### config.mk
export PLATFORM = ihp-sg13g2
export DESIGN_NAME = ghost_motion_executor
export DESIGN_NICKNAME = d
export VERILOG_FILES = /design/src/rtl/ghost_motion_executor.sv
export SDC_FILE = /design/constraint.sdc
export NUM_CORES = 1
export LEC_CHECK = 0
export BUFFER_PORTS_ARGS = -buffer_cell sg13g2_buf_1
export CAP_MARGIN = 20
export CORE_MARGIN = 20
export CORE_UTILIZATION = 58
export CTS_CLUSTER_DIAMETER = 100
export DETAILED_ROUTE_END_ITERATION = 7
export MAX_ROUTING_LAYER = Metal4
export PLACE_DENSITY = 0.81
export SLEW_MARGIN = 20
export SYNTH_ARGS = -nofsm -noshare
export SYNTH_HDL_FRONTEND = slang
export SYNTH_SLANG_ARGS = --single-unit
### constraint.sdc
create_clock -name clk -period 3.05 [get_ports clk]
set_clock_uncertainty 0.2 [all_clocks]
set_input_delay 0.1525 -clock clk [delete_from_list [all_inputs] [get_ports clk]]
set_output_delay 0.1525 -clock clk [all_outputs]
set_load 0.02 [all_outputs]
### src/rtl/ghost_motion_executor.sv
// Per-ghost motion executor: turns the one-hot direction from ghost_control into
// pixel steps on the tile grid, with start delay, freeze, respawn and tunnel wrap.
module ghost_motion_executor #(
    parameter logic [10:0] HOME_X      = 11'd320,
    parameter logic [9:0]  HOME_Y      = 10'd240,
    parameter int unsigned TILE        = 16,
    parameter int unsigned STEP        = 2,
    parameter int unsigned START_DELAY = 60,
    parameter logic [10:0] X_MIN       = 11'd0,
    parameter logic [10:0] X_MAX       = 11'd624
) (
    input  logic        clk,
    input  logic        reset,
    input  logic        step_en,
    input  logic [3:0]  move_direction,
    input  logic [3:0]  valid_moves,
    input  logic        freeze,
    input  logic        respawn,
    output logic [10:0] ghost_pos_x,
    output logic [9:0]  ghost_pos_y,
    output logic [3:0]  prev_direction,
    output logic        moving,
    output logic        tile_done
);

    localparam int unsigned StepsPerTile = TILE / STEP;
    localparam int unsigned StepW        = $clog2(StepsPerTile) + 1;
    localparam int unsigned DelayW       = $clog2(START_DELAY) + 1;
    localparam logic [10:0] StepX        = 11'(STEP);
    localparam logic [9:0]  StepY        = 10'(STEP);
    localparam logic [3:0]  DirRight     = 4'b0001;
    localparam logic [3:0]  DirUp        = 4'b0010;
    localparam logic [3:0]  DirDown      = 4'b0100;
    localparam logic [3:0]  DirLeft      = 4'b1000;

    typedef enum logic [1:0] {StHome, StAligned, StMoving} state_e;

    state_e              state_q, state_d;
    logic [10:0]         pos_x_q, pos_x_d, step_x;
    logic [9:0]          pos_y_q, pos_y_d, step_y;
    logic [3:0]          prev_q, prev_d, step_dir;
    logic [StepW-1:0]    step_cnt_q, step_cnt_d;
    logic [DelayW-1:0]   delay_cnt_q, delay_cnt_d;
    logic                tile_done_q, tile_done_d;
    logic                legal;

    assign legal = $onehot(move_direction) && (|(move_direction & valid_moves));

    // In ALIGNED the candidate move comes from the input; mid-tile it is locked to prev.
    assign step_dir = (state_q == StAligned) ? move_direction : prev_q;

    always_comb begin
        step_x = pos_x_q;
        step_y = pos_y_q;
        case (step_dir)
            DirRight: step_x = pos_x_q + StepX;
            DirLeft:  step_x = pos_x_q - StepX;
            DirDown:  step_y = pos_y_q + StepY;
            DirUp:    step_y = pos_y_q - StepY;
            default: ;
        endcase
    end

    always_comb begin
        state_d     = state_q;
        pos_x_d     = pos_x_q;
        pos_y_d     = pos_y_q;
        prev_d      = prev_q;
        step_cnt_d  = step_cnt_q;
        delay_cnt_d = delay_cnt_q;
        tile_done_d = 1'b0;

        if (!freeze && step_en) begin
            unique case (state_q)
                StHome: begin
                    if (delay_cnt_q == DelayW'(START_DELAY - 1)) begin
                        delay_cnt_d = '0;
                        state_d     = StAligned;
                    end else begin
                        delay_cnt_d = delay_cnt_q + 1'b1;
                    end
                end
                StAligned: begin
                    if (legal) begin
                        prev_d = move_direction;
                        if (move_direction == DirLeft && pos_x_q == X_MIN) begin
                            pos_x_d     = X_MAX;
                            tile_done_d = 1'b1;
                        end else if (move_direction == DirRight && pos_x_q == X_MAX) begin
                            pos_x_d     = X_MIN;
                            tile_done_d = 1'b1;
                        end else begin
                            pos_x_d    = step_x;
                            pos_y_d    = step_y;
                            step_cnt_d = StepW'(1);
                            state_d    = StMoving;
                        end
                    end
                end
                StMoving: begin
                    pos_x_d = step_x;
                    pos_y_d = step_y;
                    if (step_cnt_q == StepW'(StepsPerTile - 1)) begin
                        step_cnt_d  = '0;
                        tile_done_d = 1'b1;
                        state_d     = StAligned;
                    end else begin
                        step_cnt_d = step_cnt_q + 1'b1;
                    end
                end
                default: state_d = StHome;
            endcase
        end
    end

    always_ff @(posedge clk) begin
        if (reset || respawn) begin
            state_q     <= StHome;
            pos_x_q     <= HOME_X;
            pos_y_q     <= HOME_Y;
            prev_q      <= 4'b0000;
            step_cnt_q  <= '0;
            delay_cnt_q <= '0;
            tile_done_q <= 1'b0;
        end else begin
            state_q     <= state_d;
            pos_x_q     <= pos_x_d;
            pos_y_q     <= pos_y_d;
            prev_q      <= prev_d;
            step_cnt_q  <= step_cnt_d;
            delay_cnt_q <= delay_cnt_d;
            tile_done_q <= tile_done_d;
        end
    end

    assign ghost_pos_x    = pos_x_q;
    assign ghost_pos_y    = pos_y_q;
    assign prev_direction = prev_q;
    assign moving         = (state_q == StMoving);
    assign tile_done      = tile_done_q;

endmodule

### ihp-sg13g2_excerpts/config.mk
# Excerpt of ihp-sg13g2/config.mk
# The design's config.mk overrides what is set with ?=.
export DONT_USE_CELLS += \
sg13g2_lgcp_1 \
sg13g2_sighold \
sg13g2_slgcp_1 \
sg13g2_dfrbp_2
export IO_PLACER_V ?= Metal2
export IO_PLACER_H ?= Metal3
export CORE_MARGIN ?= 17.5
export PLACE_DENSITY ?= 0.65
export MIN_ROUTING_LAYER    ?= Metal2
export MAX_ROUTING_LAYER    ?= Metal5
### ihp-sg13g2_excerpts/tech.lef
# Excerpt of ihp-sg13g2/lef/sg13g2_tech.lef
LAYER Metal2
  TYPE ROUTING ;
  DIRECTION VERTICAL ;
  PITCH 0.48 ;
  WIDTH 0.20 ;
END Metal2
LAYER Metal3
  TYPE ROUTING ;
  DIRECTION HORIZONTAL ;
  PITCH 0.42 ;
  WIDTH 0.20 ;
END Metal3
LAYER Metal4
  TYPE ROUTING ;
  DIRECTION VERTICAL ;
  PITCH 0.48 ;
  WIDTH 0.20 ;
END Metal4
LAYER Metal5
  TYPE ROUTING ;
  DIRECTION HORIZONTAL ;
  PITCH 0.42 ;
  WIDTH 0.20 ;
END Metal5
# Excerpt of ihp-sg13g2/lef/sg13g2_stdcell.lef
SITE CoreSite
  CLASS CORE ;
  SIZE 0.48 BY 3.78 ;
END CoreSite
### ihp-sg13g2_excerpts/setRC.tcl
# Excerpt of ihp-sg13g2/setRC.tcl
# kohm/um and pF/um, for estimates until the routed wires are extracted.
set_layer_rc -layer Metal2 -resistance 2.53519E-03 -capacitance 1.69121E-04
set_layer_rc -layer Metal3 -resistance 1.54329E-03 -capacitance 1.82832E-04
set_layer_rc -layer Metal4 -resistance 6.31424E-04 -capacitance 1.66454E-04
set_layer_rc -layer Metal5 -resistance 6.84051E-04 -capacitance 8.57431E-05
set_wire_rc -signal -resistance 2.07259E-03 -capacitance 1.73072E-04
set_wire_rc -clock -resistance 2.48603E-03 -capacitance 1.44812E-04
### ihp-sg13g2_excerpts/cells.lib
/* An excerpt, not the whole library; the values are those that the flow read. It holds, for a
   selection of cell families, the type with the most instances after synthesis (run 1). Some cells
   of the worst setup path after synthesis (run 1) are included. Delay tables are given for some
   arcs of that path, cut to the rows and columns near its slews and loads. Where several tables fit
   an arc's edges, the slowest sets its delay; tables that set no delay on this path are left out.
   Everything else is left out. */
/* ihp-sg13g2/lib/sg13g2_stdcell_typ_1p20V_25C.lib */
library (sg13g2_stdcell_typ_1p20V_25C) {
  delay_model : table_lookup;
  capacitive_load_unit (1,pf);
  leakage_power_unit : "1pW";
  time_unit : "1ns";
  voltage_unit : "1V";
  nom_temperature : 25;
  nom_voltage : 1.2;
  operating_conditions (sg13g2_stdcell_typ_1p20V_25C) {
    process : 1;
    temperature : 25;
    voltage : 1.2;
  }
  lu_table_template (TIMING_DELAY_7x7ds1) {
    variable_1 : input_net_transition;
    variable_2 : total_output_net_capacitance;
  }
  cell (sg13g2_a21oi_1) {
    area : 9.072;
    cell_leakage_power : 114.477;
    pin (Y) {
      direction : "output";
      function : "!((A1*A2)+B1)";
    }
    pin (A1) {
      direction : "input";
      capacitance : 0.00301392;
      rise_capacitance : 0.00298592;
      fall_capacitance : 0.00304192;
    }
    pin (A2) {
      direction : "input";
      capacitance : 0.00304949;
      rise_capacitance : 0.00309582;
      fall_capacitance : 0.00300316;
    }
    pin (B1) {
      direction : "input";
      capacitance : 0.00287829;
      rise_capacitance : 0.0029488;
      fall_capacitance : 0.00280779;
    }
  }
  cell (sg13g2_a221oi_1) {
    area : 14.5152;
    pin (Y) {
      direction : "output";
      function : "!((A1*A2)+(B1*B2)+C1)";
      timing () {
        related_pin : "B2";
        timing_sense : negative_unate;
        timing_type : combinational;
        when : "(A1 * !A2 * B1 * !C1)";
        cell_rise (TIMING_DELAY_7x7ds1) {
          index_1 ("0.0186, 0.0966");
          index_2 ("0.001, 0.0234");
          values ( \
            "0.107336, 0.3069", \
            "0.136267, 0.33759" \
          );
        }
      }
    }
    pin (A1) {
      direction : "input";
      capacitance : 0.00296655;
      rise_capacitance : 0.00294125;
      fall_capacitance : 0.00299185;
    }
    pin (A2) {
      direction : "input";
      capacitance : 0.00300247;
      rise_capacitance : 0.00305076;
      fall_capacitance : 0.00295419;
    }
    pin (B1) {
      direction : "input";
      capacitance : 0.00292453;
      rise_capacitance : 0.00291621;
      fall_capacitance : 0.00293285;
    }
    pin (B2) {
      direction : "input";
      capacitance : 0.00302059;
      rise_capacitance : 0.00308525;
      fall_capacitance : 0.00295594;
    }
    pin (C1) {
      direction : "input";
      capacitance : 0.0028559;
      rise_capacitance : 0.00293337;
      fall_capacitance : 0.00277843;
    }
  }
  cell (sg13g2_buf_8) {
    area : 23.5872;
    pin (X) {
      direction : "output";
      function : "A";
      timing () {
        related_pin : "A";
        timing_sense : positive_unate;
        timing_type : combinational;
        cell_fall (TIMING_DELAY_7x7ds1) {
          index_1 ("0.0186, 0.0966, 0.174");
          index_2 ("0.001, 0.1872");
          values ( \
            "0.0630408, 0.128584", \
            "0.100198, 0.166951", \
            "0.124937, 0.193854" \
          );
        }
      }
    }
    pin (A) {
      direction : "input";
      capacitance : 0.00856578;
      rise_capacitance : 0.00870885;
      fall_capacitance : 0.00842272;
    }
  }
  cell (sg13g2_dfrbpq_1) {
    area : 48.9888;
    cell_leakage_power : 510.516;
    pin (Q) {
      direction : "output";
      function : "IQ";
      timing () {
        related_pin : "CLK";
        timing_sense : non_unate;
        timing_type : rising_edge;
        cell_fall (TIMING_DELAY_7x7ds1) {
          index_1 ("0.0186, 0.0966, 0.174");
          index_2 ("0.001, 0.0234");
          values ( \
            "0.154285, 0.209118", \
            "0.191894, 0.246853", \
            "0.217177, 0.272107" \
          );
        }
      }
    }
    pin (CLK) {
      direction : "input";
      capacitance : 0.00276968;
      rise_capacitance : 0.00296935;
      fall_capacitance : 0.00253673;
    }
    pin (D) {
      direction : "input";
      capacitance : 0.00141962;
      rise_capacitance : 0.00140953;
      fall_capacitance : 0.00142972;
    }
    pin (RESET_B) {
      direction : "input";
      capacitance : 0.00508666;
      rise_capacitance : 0.00509659;
      fall_capacitance : 0.00507838;
    }
    ff (IQ,IQN) {
      clear : "RESET_B'";
      clocked_on : "CLK";
      next_state : "D";
    }
  }
  cell (sg13g2_mux2_2) {
    area : 19.9584;
    pin (X) {
      direction : "output";
      function : "(!S*A0)+(S*A1)";
      timing () {
        related_pin : "S";
        timing_sense : negative_unate;
        timing_type : combinational;
        when : "(A0 * !A1)";
        cell_rise (TIMING_DELAY_7x7ds1) {
          index_1 ("0.0186, 0.0966");
          index_2 ("0.001, 0.0468");
          values ( \
            "0.127595, 0.205286", \
            "0.161034, 0.238787" \
          );
        }
      }
    }
    pin (A0) {
      direction : "input";
      capacitance : 0.00277208;
      rise_capacitance : 0.00281155;
      fall_capacitance : 0.0027326;
    }
    pin (A1) {
      direction : "input";
      capacitance : 0.00287527;
      rise_capacitance : 0.00291488;
      fall_capacitance : 0.00283566;
    }
    pin (S) {
      direction : "input";
      capacitance : 0.00504218;
      rise_capacitance : 0.0050886;
      fall_capacitance : 0.00499575;
    }
  }
  cell (sg13g2_nand2_1) {
    area : 7.2576;
    cell_leakage_power : 81.2456;
    pin (Y) {
      direction : "output";
      function : "!(A*B)";
    }
    pin (A) {
      direction : "input";
      capacitance : 0.00288593;
      rise_capacitance : 0.00292764;
      fall_capacitance : 0.00284422;
    }
    pin (B) {
      direction : "input";
      capacitance : 0.00297812;
      rise_capacitance : 0.00309603;
      fall_capacitance : 0.0028602;
    }
  }
  cell (sg13g2_nand2b_2) {
    area : 14.5152;
    pin (Y) {
      direction : "output";
      function : "!(!A_N*B)";
      timing () {
        related_pin : "A_N";
        timing_sense : positive_unate;
        timing_type : combinational;
        cell_fall (TIMING_DELAY_7x7ds1) {
          index_1 ("0.0186, 0.0966, 0.174");
          index_2 ("0.001, 0.0468, 0.078");
          values ( \
            "0.0842136, 0.188233, 0.254974", \
            "0.122387, 0.226631, 0.293458", \
            "0.148539, 0.254066, 0.320917" \
          );
        }
      }
    }
    pin (A_N) {
      direction : "input";
      capacitance : 0.00219968;
      rise_capacitance : 0.00223209;
      fall_capacitance : 0.00216728;
    }
    pin (B) {
      direction : "input";
      capacitance : 0.00561566;
      rise_capacitance : 0.00570838;
      fall_capacitance : 0.00552294;
    }
  }
  cell (sg13g2_nand3_1) {
    area : 9.072;
    pin (Y) {
      direction : "output";
      function : "!(A*B*C)";
      timing () {
        related_pin : "C";
        timing_sense : negative_unate;
        timing_type : combinational;
        cell_fall (TIMING_DELAY_7x7ds1) {
          index_1 ("0.0186, 0.0966");
          index_2 ("0.001, 0.0234");
          values ( \
            "0.0571511, 0.192513", \
            "0.0828929, 0.223763" \
          );
        }
      }
    }
    pin (A) {
      direction : "input";
      capacitance : 0.00287977;
      rise_capacitance : 0.00291574;
      fall_capacitance : 0.0028438;
    }
    pin (B) {
      direction : "input";
      capacitance : 0.00300949;
      rise_capacitance : 0.00311491;
      fall_capacitance : 0.00290407;
    }
    pin (C) {
      direction : "input";
      capacitance : 0.00297917;
      rise_capacitance : 0.00310025;
      fall_capacitance : 0.00285809;
    }
  }
  cell (sg13g2_nor2_1) {
    area : 7.2576;
    cell_leakage_power : 82.9235;
    pin (Y) {
      direction : "output";
      function : "!(A+B)";
    }
    pin (A) {
      direction : "input";
      capacitance : 0.00304068;
      rise_capacitance : 0.00301218;
      fall_capacitance : 0.00306918;
    }
    pin (B) {
      direction : "input";
      capacitance : 0.00291906;
      rise_capacitance : 0.00299277;
      fall_capacitance : 0.00284534;
    }
  }
  cell (sg13g2_o21ai_1) {
    area : 9.072;
    cell_leakage_power : 126.64;
    pin (Y) {
      direction : "output";
      function : "!((A1+A2)*B1)";
    }
    pin (A1) {
      direction : "input";
      capacitance : 0.00337155;
      rise_capacitance : 0.00346418;
      fall_capacitance : 0.00327892;
    }
    pin (A2) {
      direction : "input";
      capacitance : 0.0033406;
      rise_capacitance : 0.00352754;
      fall_capacitance : 0.00315366;
    }
    pin (B1) {
      direction : "input";
      capacitance : 0.00320963;
      rise_capacitance : 0.00329962;
      fall_capacitance : 0.00311964;
    }
  }
  cell (sg13g2_or3_1) {
    area : 12.7008;
    pin (X) {
      direction : "output";
      function : "(A+B+C)";
      timing () {
        related_pin : "B";
        timing_sense : positive_unate;
        timing_type : combinational;
        cell_fall (TIMING_DELAY_7x7ds1) {
          index_1 ("0.0186, 0.0966");
          index_2 ("0.001, 0.0234, 0.039");
          values ( \
            "0.128107, 0.203094, 0.240933", \
            "0.156272, 0.231527, 0.269774" \
          );
        }
      }
    }
    pin (A) {
      direction : "input";
      capacitance : 0.00259423;
      rise_capacitance : 0.00260481;
      fall_capacitance : 0.00258366;
    }
    pin (B) {
      direction : "input";
      capacitance : 0.00252763;
      rise_capacitance : 0.00256438;
      fall_capacitance : 0.00249088;
    }
    pin (C) {
      direction : "input";
      capacitance : 0.00240308;
      rise_capacitance : 0.00249939;
      fall_capacitance : 0.00230678;
    }
  }
}
=== After elaboration in Yosys (flattened, before gate mapping) ===
Cells that the tools add are included.

* Add/sub/neg operators: 9
* Eq/ne operators: 17
* Mux-type cells: 28
* Bitwise gates (word level): 2
* Reductions and logical operators: 16

{| class="wikitable"
|+ Operators by type and width
! operator !! number
|-
| case mux 11 bit (2 select lines) || 2
|-
| case mux 10 bit (2 select lines) || 2
|-
| 2-to-1 mux 11 bit || 3
|-
| 2-to-1 mux 10 bit || 3
|-
| 2-to-1 mux 4 bit || 5
|-
| adder 11 x 2 -> 11 bit, second input constant || 1
|-
| equality test 11 x 10 -> 1 bit, second input constant || 1
|-
| zero test 11 bit || 1
|-
| subtractor 11 x 2 -> 11 bit, second input constant || 1
|-
| adder 10 x 2 -> 10 bit, second input constant || 1
|-
| 2-to-1 mux 2 bit || 5
|-
| subtractor 10 x 2 -> 10 bit, second input constant || 1
|-
| equality test 4 x 1 -> 1 bit, second input constant || 2
|-
| equality test 4 x 3 -> 1 bit, second input constant || 2
|-
| equality test 4 bit, second input constant || 2
|-
| != test 2 bit, second input constant || 4
|-
| case mux 4 bit (2 select lines) || 1
|-
| adder 7 x 1 -> 7 bit, second input constant || 1
|-
| equality test 7 x 6 -> 1 bit, second input constant || 1
|-
| 2-to-1 mux 7 bit || 1
|-
| case mux 2 bit (3 select lines) || 1
|-
| AND reduction 3 bit || 2
|-
| AND reduction 6 bit || 1
|-
| AND reduction 5 bit || 1
|-
| other kinds (20) || 27
|}

* Register bits after elaboration: 39
* Input port bits: 13
* Output and inout bits: 27
* Word-level logic and storage cells: 79

=== Logic depth before layout (Yosys ltp) ===
Gate-level depths: netlist (run 1).

* Depth after elaboration: 8
* Gate-level depth with buffers: 9
* Gate-level depth less buffers: 6

=== Worst setup path after synthesis (run 1) ===
OpenSTA, ideal clock, no wires.

* Path type: register -> register
* From: register state_q[1]
* To: register pos_x_q[10], in the netlist ghost_pos_x[10]
* Library setup time: 0.122 ns
* Arrival: 1.215 ns
* Setup slack: 1.514 ns
* Cell stages (with the launch flop): 8
* Path buffers: 1
* Cells stage by stage: dfrbpq_1 nand2b_2 buf_8 mux2_2 nand3_1 or3_1 a221oi_1 mux2_1

* Word-level cells in the longest chain between the ends: 8
* Elaborated cells on any way between the ends: 13
* Classes of those cells: eq/ne: 5; mux: 6; reduce/logical: 2

{| class="wikitable"
|+ Ends and longest elaborated chain
! what !! RTL line !! source
|-
| start: declaration || 38 || <nowiki>state_e state_q, state_d;</nowiki>
|-
| start signal: assignment || 118 || <nowiki>state_q <= StHome;</nowiki>
|-
| start signal: assignment || 126 || <nowiki>state_q <= state_d;</nowiki>
|-
| equality test 2 x 1 -> 1 bit || 50, 74 ||
|-
| 2-to-1 mux 4 bit || 50 || <nowiki>assign step_dir = (state_q == StAligned) ? move_direction : prev_q;</nowiki>
|-
| equality test 4 bit or equality test 4 x 1 -> 1 bit (tied branches) || 55 || <nowiki>case (step_dir)</nowiki>
|-
| case mux 11 bit (2 select lines) || 55 ||
|-
| 2-to-1 mux 11 bit || 89 || <nowiki>end else if (move_direction == DirRight && pos_x_q == X_MAX) begin</nowiki>
|-
| 2-to-1 mux 11 bit || 86 || <nowiki>if (move_direction == DirLeft && pos_x_q == X_MIN) begin</nowiki>
|-
| 2-to-1 mux 11 bit || 84 || <nowiki>if (legal) begin</nowiki>
|-
| case mux 11 bit (2 select lines) || 74 || <nowiki>unique case (state_q)</nowiki>
|-
| end signal: assignment || 127 || <nowiki>pos_x_q <= pos_x_d;</nowiki>
|-
| end: declaration || 39 || <nowiki>logic [10:0] pos_x_q, pos_x_d, step_x;</nowiki>
|}

Several ways; a longest one is shown, not always the timed one. The select of a mux whose other input is x is not followed.
A chain may end at the register's enable or synchronous reset.

=== Worst setup path in the final report (run 1) ===
* From: register state_q[1]
* To: register pos_y_q[2], in the netlist ghost_pos_y[2]

* Word-level cells in the longest chain between the ends: 8
* Elaborated cells on any way between the ends: 15
* Classes of those cells: eq/ne: 7; mux: 6; reduce/logical: 2

{| class="wikitable"
|+ Ends and longest elaborated chain
! what !! RTL line !! source
|-
| equality test 2 x 1 -> 1 bit || 50, 74 ||
|-
| 2-to-1 mux 4 bit || 50 ||
|-
| equality test 4 x 2 -> 1 bit or equality test 4 x 3 -> 1 bit (tied branches) || 55 ||
|-
| case mux 10 bit (2 select lines) || 55 ||
|-
| 2-to-1 mux 10 bit || 89 ||
|-
| 2-to-1 mux 10 bit || 86 ||
|-
| 2-to-1 mux 10 bit || 84 ||
|-
| case mux 10 bit (2 select lines) || 74 ||
|-
| end signal: assignment || 128 || <nowiki>pos_y_q <= pos_y_d;</nowiki>
|-
| end: declaration || 40 || <nowiki>logic [9:0] pos_y_q, pos_y_d, step_y;</nowiki>
|}

Several ways; a longest one is shown, not always the timed one. The select of a mux whose other input is x is not followed.

=== The excerpt's cells in the synthesized netlist (run 1) ===
{| class="wikitable"
|+ Cells by type
! cell !! number !! area (um2)
|-
| dfrbpq_1 || 37 || 1812.6
|-
| nor2_1 || 36 || 261.3
|-
| a21oi_1 || 26 || 235.9
|-
| o21ai_1 || 25 || 226.8
|-
| nand2_1 || 22 || 159.7
|-
| nand3_1 || 16 || 145.2
|-
| or3_1 || 8 || 101.6
|-
| a221oi_1 || 7 || 101.6
|-
| buf_8 || 4 || 94.3
|-
| mux2_2 || 2 || 39.9
|-
| nand2b_2 || 1 || 14.5
|-
| types not in the excerpt (27) || 148 || 1654.6
|-
| total || 332 || 4848.0
|}

=== Slew, load and delay along the worst setup path after synthesis (run 1) ===
OpenSTA, ideal clock, no wires.

* Path type: register -> register
* Clock arrival at the launching flip-flop: 0.0000 ns

{| class="wikitable"
|+ Arcs
! cell !! timing arc !! transitions !! input transition (ns) !! load (pF) !! arc delay (ns)
|-
| dfrbpq_1 || CLK to Q || rise to fall || 0.0000 || 0.0193 || 0.1902
|-
| nand2b_2 || A_N to Y || fall to fall || 0.0671 || 0.0184 || 0.1476
|-
| buf_8 || A to X || fall to fall || 0.0779 || 0.0416 || 0.1058
|-
| mux2_2 || S to X || fall to rise || 0.0328 || 0.0246 || 0.1738
|-
| nand3_1 || C to Y || rise to fall || 0.0701 || 0.0055 || 0.1020
|-
| or3_1 || B to X || fall to fall || 0.0943 || 0.0030 || 0.1620
|-
| a221oi_1 || B2 to Y || fall to rise || 0.0344 || 0.0051 || 0.1498
|-
| mux2_1 || S to X || rise to fall || 0.1338 || 0.0014 || 0.1835
|}

* Arrival: 1.2146 ns
* Data required time: 2.7282 ns
* Setup slack: 1.5136 ns

==> impl_metrics.tcl, run 1 <==
set metrics [dict create \
    synth_cells 332 \
    power.density_nw_per_um2 164 \
    drv_slew 0 \
    min_from "respawn" \
    arrival_ps 1930 \
    fin_crit_sh 0.670 \
    critPathKind "reg -> reg" \
    cap_violations 0 \
    post_synth_num_cell_types 38 \
    cts.clk_slew.worst_paths_ps 40 \
    worstSkewPairLatency_ps 220 \
    grt_pass1_vias 2483 \
    slew_headroom 0.869 \
    die_h_um 131 \
    htreeDepth 3 \
    io_pins 40 \
    synth.cell_area_sq_um 4850 \
    r2r_setup_slack_ps 1010 \
    setup_viol 0 \
    regArea_sq_um 1810 \
    fillCellCount 400 \
    cts_resized 0 \
    nets 436 \
    rsz0062_at_grt "no" \
    place_ws_ps 1040 \
    min_to "ghost_pos_y[9]$_SDFFE_PP0P_" \
    drc 0 \
    reg2reg_to "ghost_pos_y[2]$_SDFFE_PP0P_" \
    drtPass1Iterations 4 \
    cp.required_ps 2940 \
    overflow 0 \
    n_antenna_cell 0 \
    gp_congestion 0.652 \
    ys_ff_latch 37 \
    cp_max_fo 8 \
    fmax_mhz 489 \
    whs_ps 25.6 \
    hold_viol_final 0 \
    cts_num_sinks 37 \
    drtIter0Drc 139 \
    multiInputGateArea_sq_um 2750 \
    die_w_um 131 \
    viasPerCell 5.90 \
    dpl_cell_area_sq_um 5320 \
    die_area_sq_um 17300 \
    fin_crit_ps 2040 \
    areaGrowthSynthToFinish_pct 13.8 \
    worst_pin_slew_ps 329 \
    avgSynthCellArea_sq_um 14.6 \
    drv_fanout 0 \
    cts_root_buffer "buf_4" \
    grt_pass1_wl_mm 15.3 \
    final_cell_area_sq_um 5520 \
    final_common_cell "buf_1" \
    wl_metal2_mm 4.85 \
    cts_made_buffers 9 \
    start_util 0.611 \
    r2r_cells 9 \
    rr_startpoint "state_q[1]$_SDFFE_PP0P_" \
    hold_depth 3 \
    post-cts-setup-buffer-count 0 \
    end_kind "register" \
    wl_metal4_um 485 \
    ant_nets 0 \
    status "finished, final reports clean" \
    grt_use_total 0.107 \
    hold_class "in -> reg" \
    cts_tree "built" \
    critPathLaunchType "register" \
    antenna_found_initial 0 \
    finalPower_uw 903 \
    synth_flop_cell "dfrbpq_1" \
    yosysWarnings 1 \
    leakagePower_uw 0.171 \
    metal3WireLength_mm 4.04 \
    cts.path.max_buffers 2 \
    wl_mm 9.37 \
    dp_hpwl_mm 7.49 \
    setup_tns_ps 0 \
    tapCellCount 0 \
    postCtsHoldBufs 3 \
    rows 23 \
    drive_gt1_frac 0.0401 \
    core_sq_um 7930 \
    ys_seq_area_frac 0.374 \
    grt_start_max_net_pins 9 \
    layout_common_cells "buf_1, dfrbpq_1, tiehi" \
    post_drt_wl_per_cell_um 22.1 \
    num_vias 2503 \
    port_buffers 37 \
    peakVddDrop_mv 1.63 \
    fin_ws_ps 1010 \
]
[cell type report]
cell class / count / share of cell area
clock buffer: 9 / 0.0237
clock inverter: 3 / 0.00296
inverter: 14 / 0.0138
multi-input combinational: 264 / 0.498
sequential: 37 / 0.329
tie: 39 / 0.0513
timing repair buffer: 58 / 0.0812
[cell families (layout without fill, tap and decap cells)]
logic type | Yosys count | count (layout) | share of synthesized area
AOI/OAI and AO/OA | 72 | 72 | 0.153
and+or+nand+nor | 161 | 161 | 0.309
buffers and inverters | 29 | 84 | 0.0561
xor gates and xnor gates | 15 | 15 | 0.0449
muxes | 16 | 16 | 0.0606
DFF | 37 | 37 | 0.374
other | 2 | 39 | 0.00299
[synth_stat cells (2+ instances only)]
library cell | count | share of area
nor3_1 | 12 | 0.022
nor2b_1 | 9 | 0.017
inv_1 | 14 | 0.016
a21oi_1 | 26 | 0.049
buf_2 | 4 | 0.0075
xnor2_1 | 9 | 0.027
or4_1 | 4 | 0.012
o21ai_1 | 25 | 0.047
a21o_1 | 9 | 0.024
a22oi_1 | 3 | 0.0067
nor2_1 | 36 | 0.054
buf_1 | 5 | 0.0075
buf_4 | 2 | 0.0060
or3_1 | 8 | 0.021
buf_8 | 4 | 0.019
mux2_1 | 14 | 0.052
dfrbpq_1 | 37 | 0.37
and3_1 | 3 | 0.0079
mux2_2 | 2 | 0.0082
nand3b_1 | 4 | 0.010
and2_1 | 8 | 0.015
or2_1 | 11 | 0.021
nand2_1 | 22 | 0.033
nand4_1 | 10 | 0.022
nand2b_1 | 9 | 0.017
xor2_1 | 6 | 0.018
a221oi_1 | 7 | 0.021
nor4_1 | 2 | 0.0045
and4_1 | 3 | 0.0090
nand3_1 | 16 | 0.030
[power by group]
group | total, uW | internal, uW | switching [uW]
combinational | 35.4 | 12.0 | 23.3
clock | 223 | 111 | 112
sequential | 645 | 644 | 0.490
total | 903 | 767 | 136
[metal layers]
metal	vias up	track usage	share of wire
Metal5	-	-	0
Metal3	74	0.112	0.43
Metal1	1341	-	-
Metal2	1088	0.205	0.52
Metal4	0	0.00190	0.052
[how the worst max path moves through the flow]
stage                                  startpoint                      endpoint  depth (start not counted)
final                     state_q[1]$_SDFFE_PP0P_   ghost_pos_y[2]$_SDFFE_PP0P_                          9
after global routing                      step_en  ghost_pos_x[10]$_SDFFE_PP0P_                         11
after CTS                 state_q[1]$_SDFFE_PP0P_   ghost_pos_y[2]$_SDFFE_PP0P_                          9
after detailed placement  state_q[1]$_SDFFE_PP0P_   ghost_pos_y[2]$_SDFFE_PP0P_                          9
after global placement    state_q[1]$_SDFFE_PP0P_   ghost_pos_y[8]$_SDFFE_PP0P_                          9
after floorplan           state_q[1]$_SDFFE_PP0P_  ghost_pos_x[10]$_SDFFE_PP0P_                          7
[metrics by stage]
step           utilization  cells
2_1_floorplan            -    369
3_5_place_dp         0.671    409
3_3_place_gp         0.671    409
4_1_cts              0.696    424
6_report             0.696    424
5_1_grt              0.696    424
[state kept, by name, indices dropped and copies added, names as in the netlist]
register and flops:
ghost_pos_x 10, ghost_pos_y 9, delay_cnt_q 7, prev_direction 4
step_cnt_q 4, state_q 2, tile_done 1
[critical path, stage by stage, from the launching register on]
cell	delay (ps)
dfrbpq_1	230
nand2b_2	170
buf_1	190
mux2_1	180
buf_1	160
nand2_1	180
a21o_2	200
buf_1	150
or3_1	170
a21oi_1	80
Note: power is estimated with default switching activity, not from simulation.
==> run 2: changes to the inputs <==
--- a/config.mk
+++ b/config.mk
@@ -5,6 +5,7 @@
 export SDC_FILE = /design/constraint.sdc
 export NUM_CORES = 1
 export LEC_CHECK = 0
+export ABC_AREA = 1
 export BUFFER_PORTS_ARGS = -buffer_cell sg13g2_buf_1
 export CAP_MARGIN = 20
 export CORE_MARGIN = 20
@@ -12,7 +13,7 @@
 export CTS_CLUSTER_DIAMETER = 100
 export DETAILED_ROUTE_END_ITERATION = 7
 export MAX_ROUTING_LAYER = Metal4
-export PLACE_DENSITY = 0.81
+export PLACE_DENSITY = 0.82
 export SLEW_MARGIN = 20
 export SYNTH_ARGS = -nofsm -noshare
 export SYNTH_HDL_FRONTEND = slang
==> constraint.sdc (replaced) <==
create_clock -name clk -period 2.1 [get_ports clk]
set_clock_uncertainty 0.2 [all_clocks]
set_input_delay 0.105 -clock clk [delete_from_list [all_inputs] [get_ports clk]]
set_output_delay 0.105 -clock clk [all_outputs]
set_load 0.02 [all_outputs]
==> impl_metrics.tcl, run 2 <==
set metrics [dict create \
    drv_slew 0 \
    grt_pass1_wl_mm 14.1 \
    synth_compound_area_frac 0.155 \
    slew_headroom 0.881 \
    worst_pin_slew_ps 299 \
    ant_nets 0 \
    areaGrowthSynthToFinish_pct 16.4 \
    port_buffers 37 \
    nets 464 \
    cts_root_buffer "buf_4" \
    reg2reg_to "ghost_pos_x[8]$_SDFFE_PP1P_" \
    arrival_ps 1870 \
    muxShareOfSynthArea 0 \
    post_drt_wl_per_cell_um 19.8 \
    ys_ff_latch 37 \
    status "finished, final reports clean" \
    startpoint "state_q[1]$_SDFFE_PP0P_" \
    avgSynthCellArea_sq_um 12.8 \
    grt_start_max_net_pins 9 \
    final_cells 452 \
    die_h_um 129 \
    overflow 0 \
    crit_slowest_cell "dfrbpq_2" \
    htreeDepth 3 \
    drtPass1Iterations 4 \
    post_synth_num_cell_types 29 \
    cp.required_ps 2010 \
    io_pins 40 \
    rows 22 \
    critPathKind "reg -> reg" \
    cap_violations 0 \
    tapCellCount 0 \
    placed_cells 434 \
    synth_top_area_frac 0.396 \
    die_w_um 129 \
    max_stage_delay_ps 210 \
    cp_max_fo 6 \
    r2r_cells 14 \
    setup_viol 0 \
    grt_pass1_vias 2390 \
    synth_flop_cell "dfrbpq_1" \
    synthTopCellsByArea "dfrbpq_1, nand2_1, o21ai_1" \
    final_common_cell "inv_1" \
    synth_top_area_cell "dfrbpq_1" \
    synthSimpleGateAreaFrac 0.290 \
    num_vias 2494 \
    antenna_found_initial 0 \
    core_sq_um 7340 \
    ys_seq_area_frac 0.396 \
    gp_congestion 0.582 \
    n_antenna_cell 0 \
    hold_class "in -> reg" \
    min_from "respawn" \
    cts_made_buffers 9 \
    hold_viol_final 0 \
    rr_startpoint "state_q[1]$_SDFFE_PP0P_" \
    viasPerCell 5.52 \
    layout_common_cells "inv_1, nand2_1, buf_1" \
    wl_mm 8.93 \
    peakVddDrop_mv 1.90 \
    endpoint "ghost_pos_x[8]$_SDFFE_PP1P_" \
    cts.path.max_buffers 2 \
    dp_hpwl_mm 7.11 \
    worstSkewPairLatency_ps 230 \
    power.density_nw_per_um2 244 \
    fin_crit_ps 1960 \
    drtIter0Drc 191 \
    leakagePower_uw 0.145 \
    place_ws_ps 105 \
    start_util 0.624 \
    fin_crit_sh 0.935 \
    cts_tree "built" \
    fin_ws_ps 136 \
    synth_xor_area_frac 0.0665 \
    synthTopCellsByCount "nand2_1, inv_1, nor2_1" \
    crit_chain "inv_2, nand2_2, nand2_1, nand2_2, nor2_2, nand2_2, xnor2_1, nand2_1, o21ai_1, nand3_1, o21ai_1, xnor2_1, o21ai_1, nand2_1" \
    cts_num_sinks 37 \
    drive_gt1_frac 0.0774 \
    drc 0 \
    fmax_mhz 509 \
    synth.most_common_cell "nand2_1" \
    grt_use_total 0.106 \
    synth_cells 357 \
    synth_comb_area_leader "simple AND/OR/NAND/NOR gates" \
    critPathLaunchType "register" \
    die_area_sq_um 16600 \
    drv_fanout 0 \
    synth.cell_area_sq_um 4580 \
    end_kind "register" \
    cts.clk_slew.worst_paths_ps 40 \
    yosysWarnings 1 \
    r2r_setup_slack_ps 140 \
    largest_reg_flops 10 \
]
## run 2: how the worst min path moves through the flow
stage	to	slack (ps)	cells after the start
6_report	step_cnt_q[0]$_SDFFE_PP0P_	20	4
5_1_grt	step_cnt_q[0]$_SDFFE_PP0P_	30	4
4_1_cts	tile_done$_SDFF_PP0_	10	6
3_5_place_dp	step_cnt_q[3]$_SDFFE_PP0P_	80	1
3_3_place_gp	step_cnt_q[3]$_SDFFE_PP0P_	70	1
2_1_floorplan	prev_direction[3]$_SDFFE_PP0P_	20	2
## run 2: where the power goes
group          total, uW  internal (uW)  switching, uW
logic               41.7           12.9           28.7
clock network        326            161            165
registers            936            935          0.265
## run 2: layout make-up
type / instances / area (sq um)
clock inverter: 3 / 16.3
inverter: 52 / 294
timing repair buffer: 54 / 432
sequential: 37 / 1820
clock buffer: 9 / 131
tie: 39 / 283
multi-input combinational: 258 / 2360
fill: 379 / 2010
## run 2: kinds of logic after synthesis
logic type | after synthesis
other cells | 2
compound gates | 76
simple gates | 161
buf+inv | 60
flops | 37
xor+xnor | 21
## run 2: what timing repair did
action / CTS / global route
endpoints found under the hold margin: 4 / 0
hold buffers: 4 / 0
endpoints found under the setup margin: 0 / 12
gates resized for setup: 0 / 9
setup buffers: 0 / 3
## run 2: metrics by stage
step                      setup TNS, ps  hold WS [ps]   util  cell area [sq um]  total power (uW)
after floorplan                       0          17.5      -               4850               970
after global placement                0          71.4  0.691               5080               982
after detailed placement              0          75.8  0.691               5080               983
after CTS                             0          13.9  0.720               5290              1310
after global routing              -17.7          25.2  0.726               5330              1350
final                                 0          20.0  0.726               5330              1300
## run 2: critical path: cells and delay by family (launching register included)
| kind | cells | cell delay [ps] |
|---|---|---|
| AOI/OAI and AO/OA | 3 | 390 |
| xor gates and xnor gates | 2 | 220 |
| buffers and inverters | 1 | 60 |
| DFF | 1 | 210 |
| and+or+nand+nor | 8 | 750 |
## run 2: metal layers
metal,wire length (um),GRT usage
Metal5,0,-
Metal4,434,0.000862
Metal3,3830,0.116
Metal2,4670,0.198
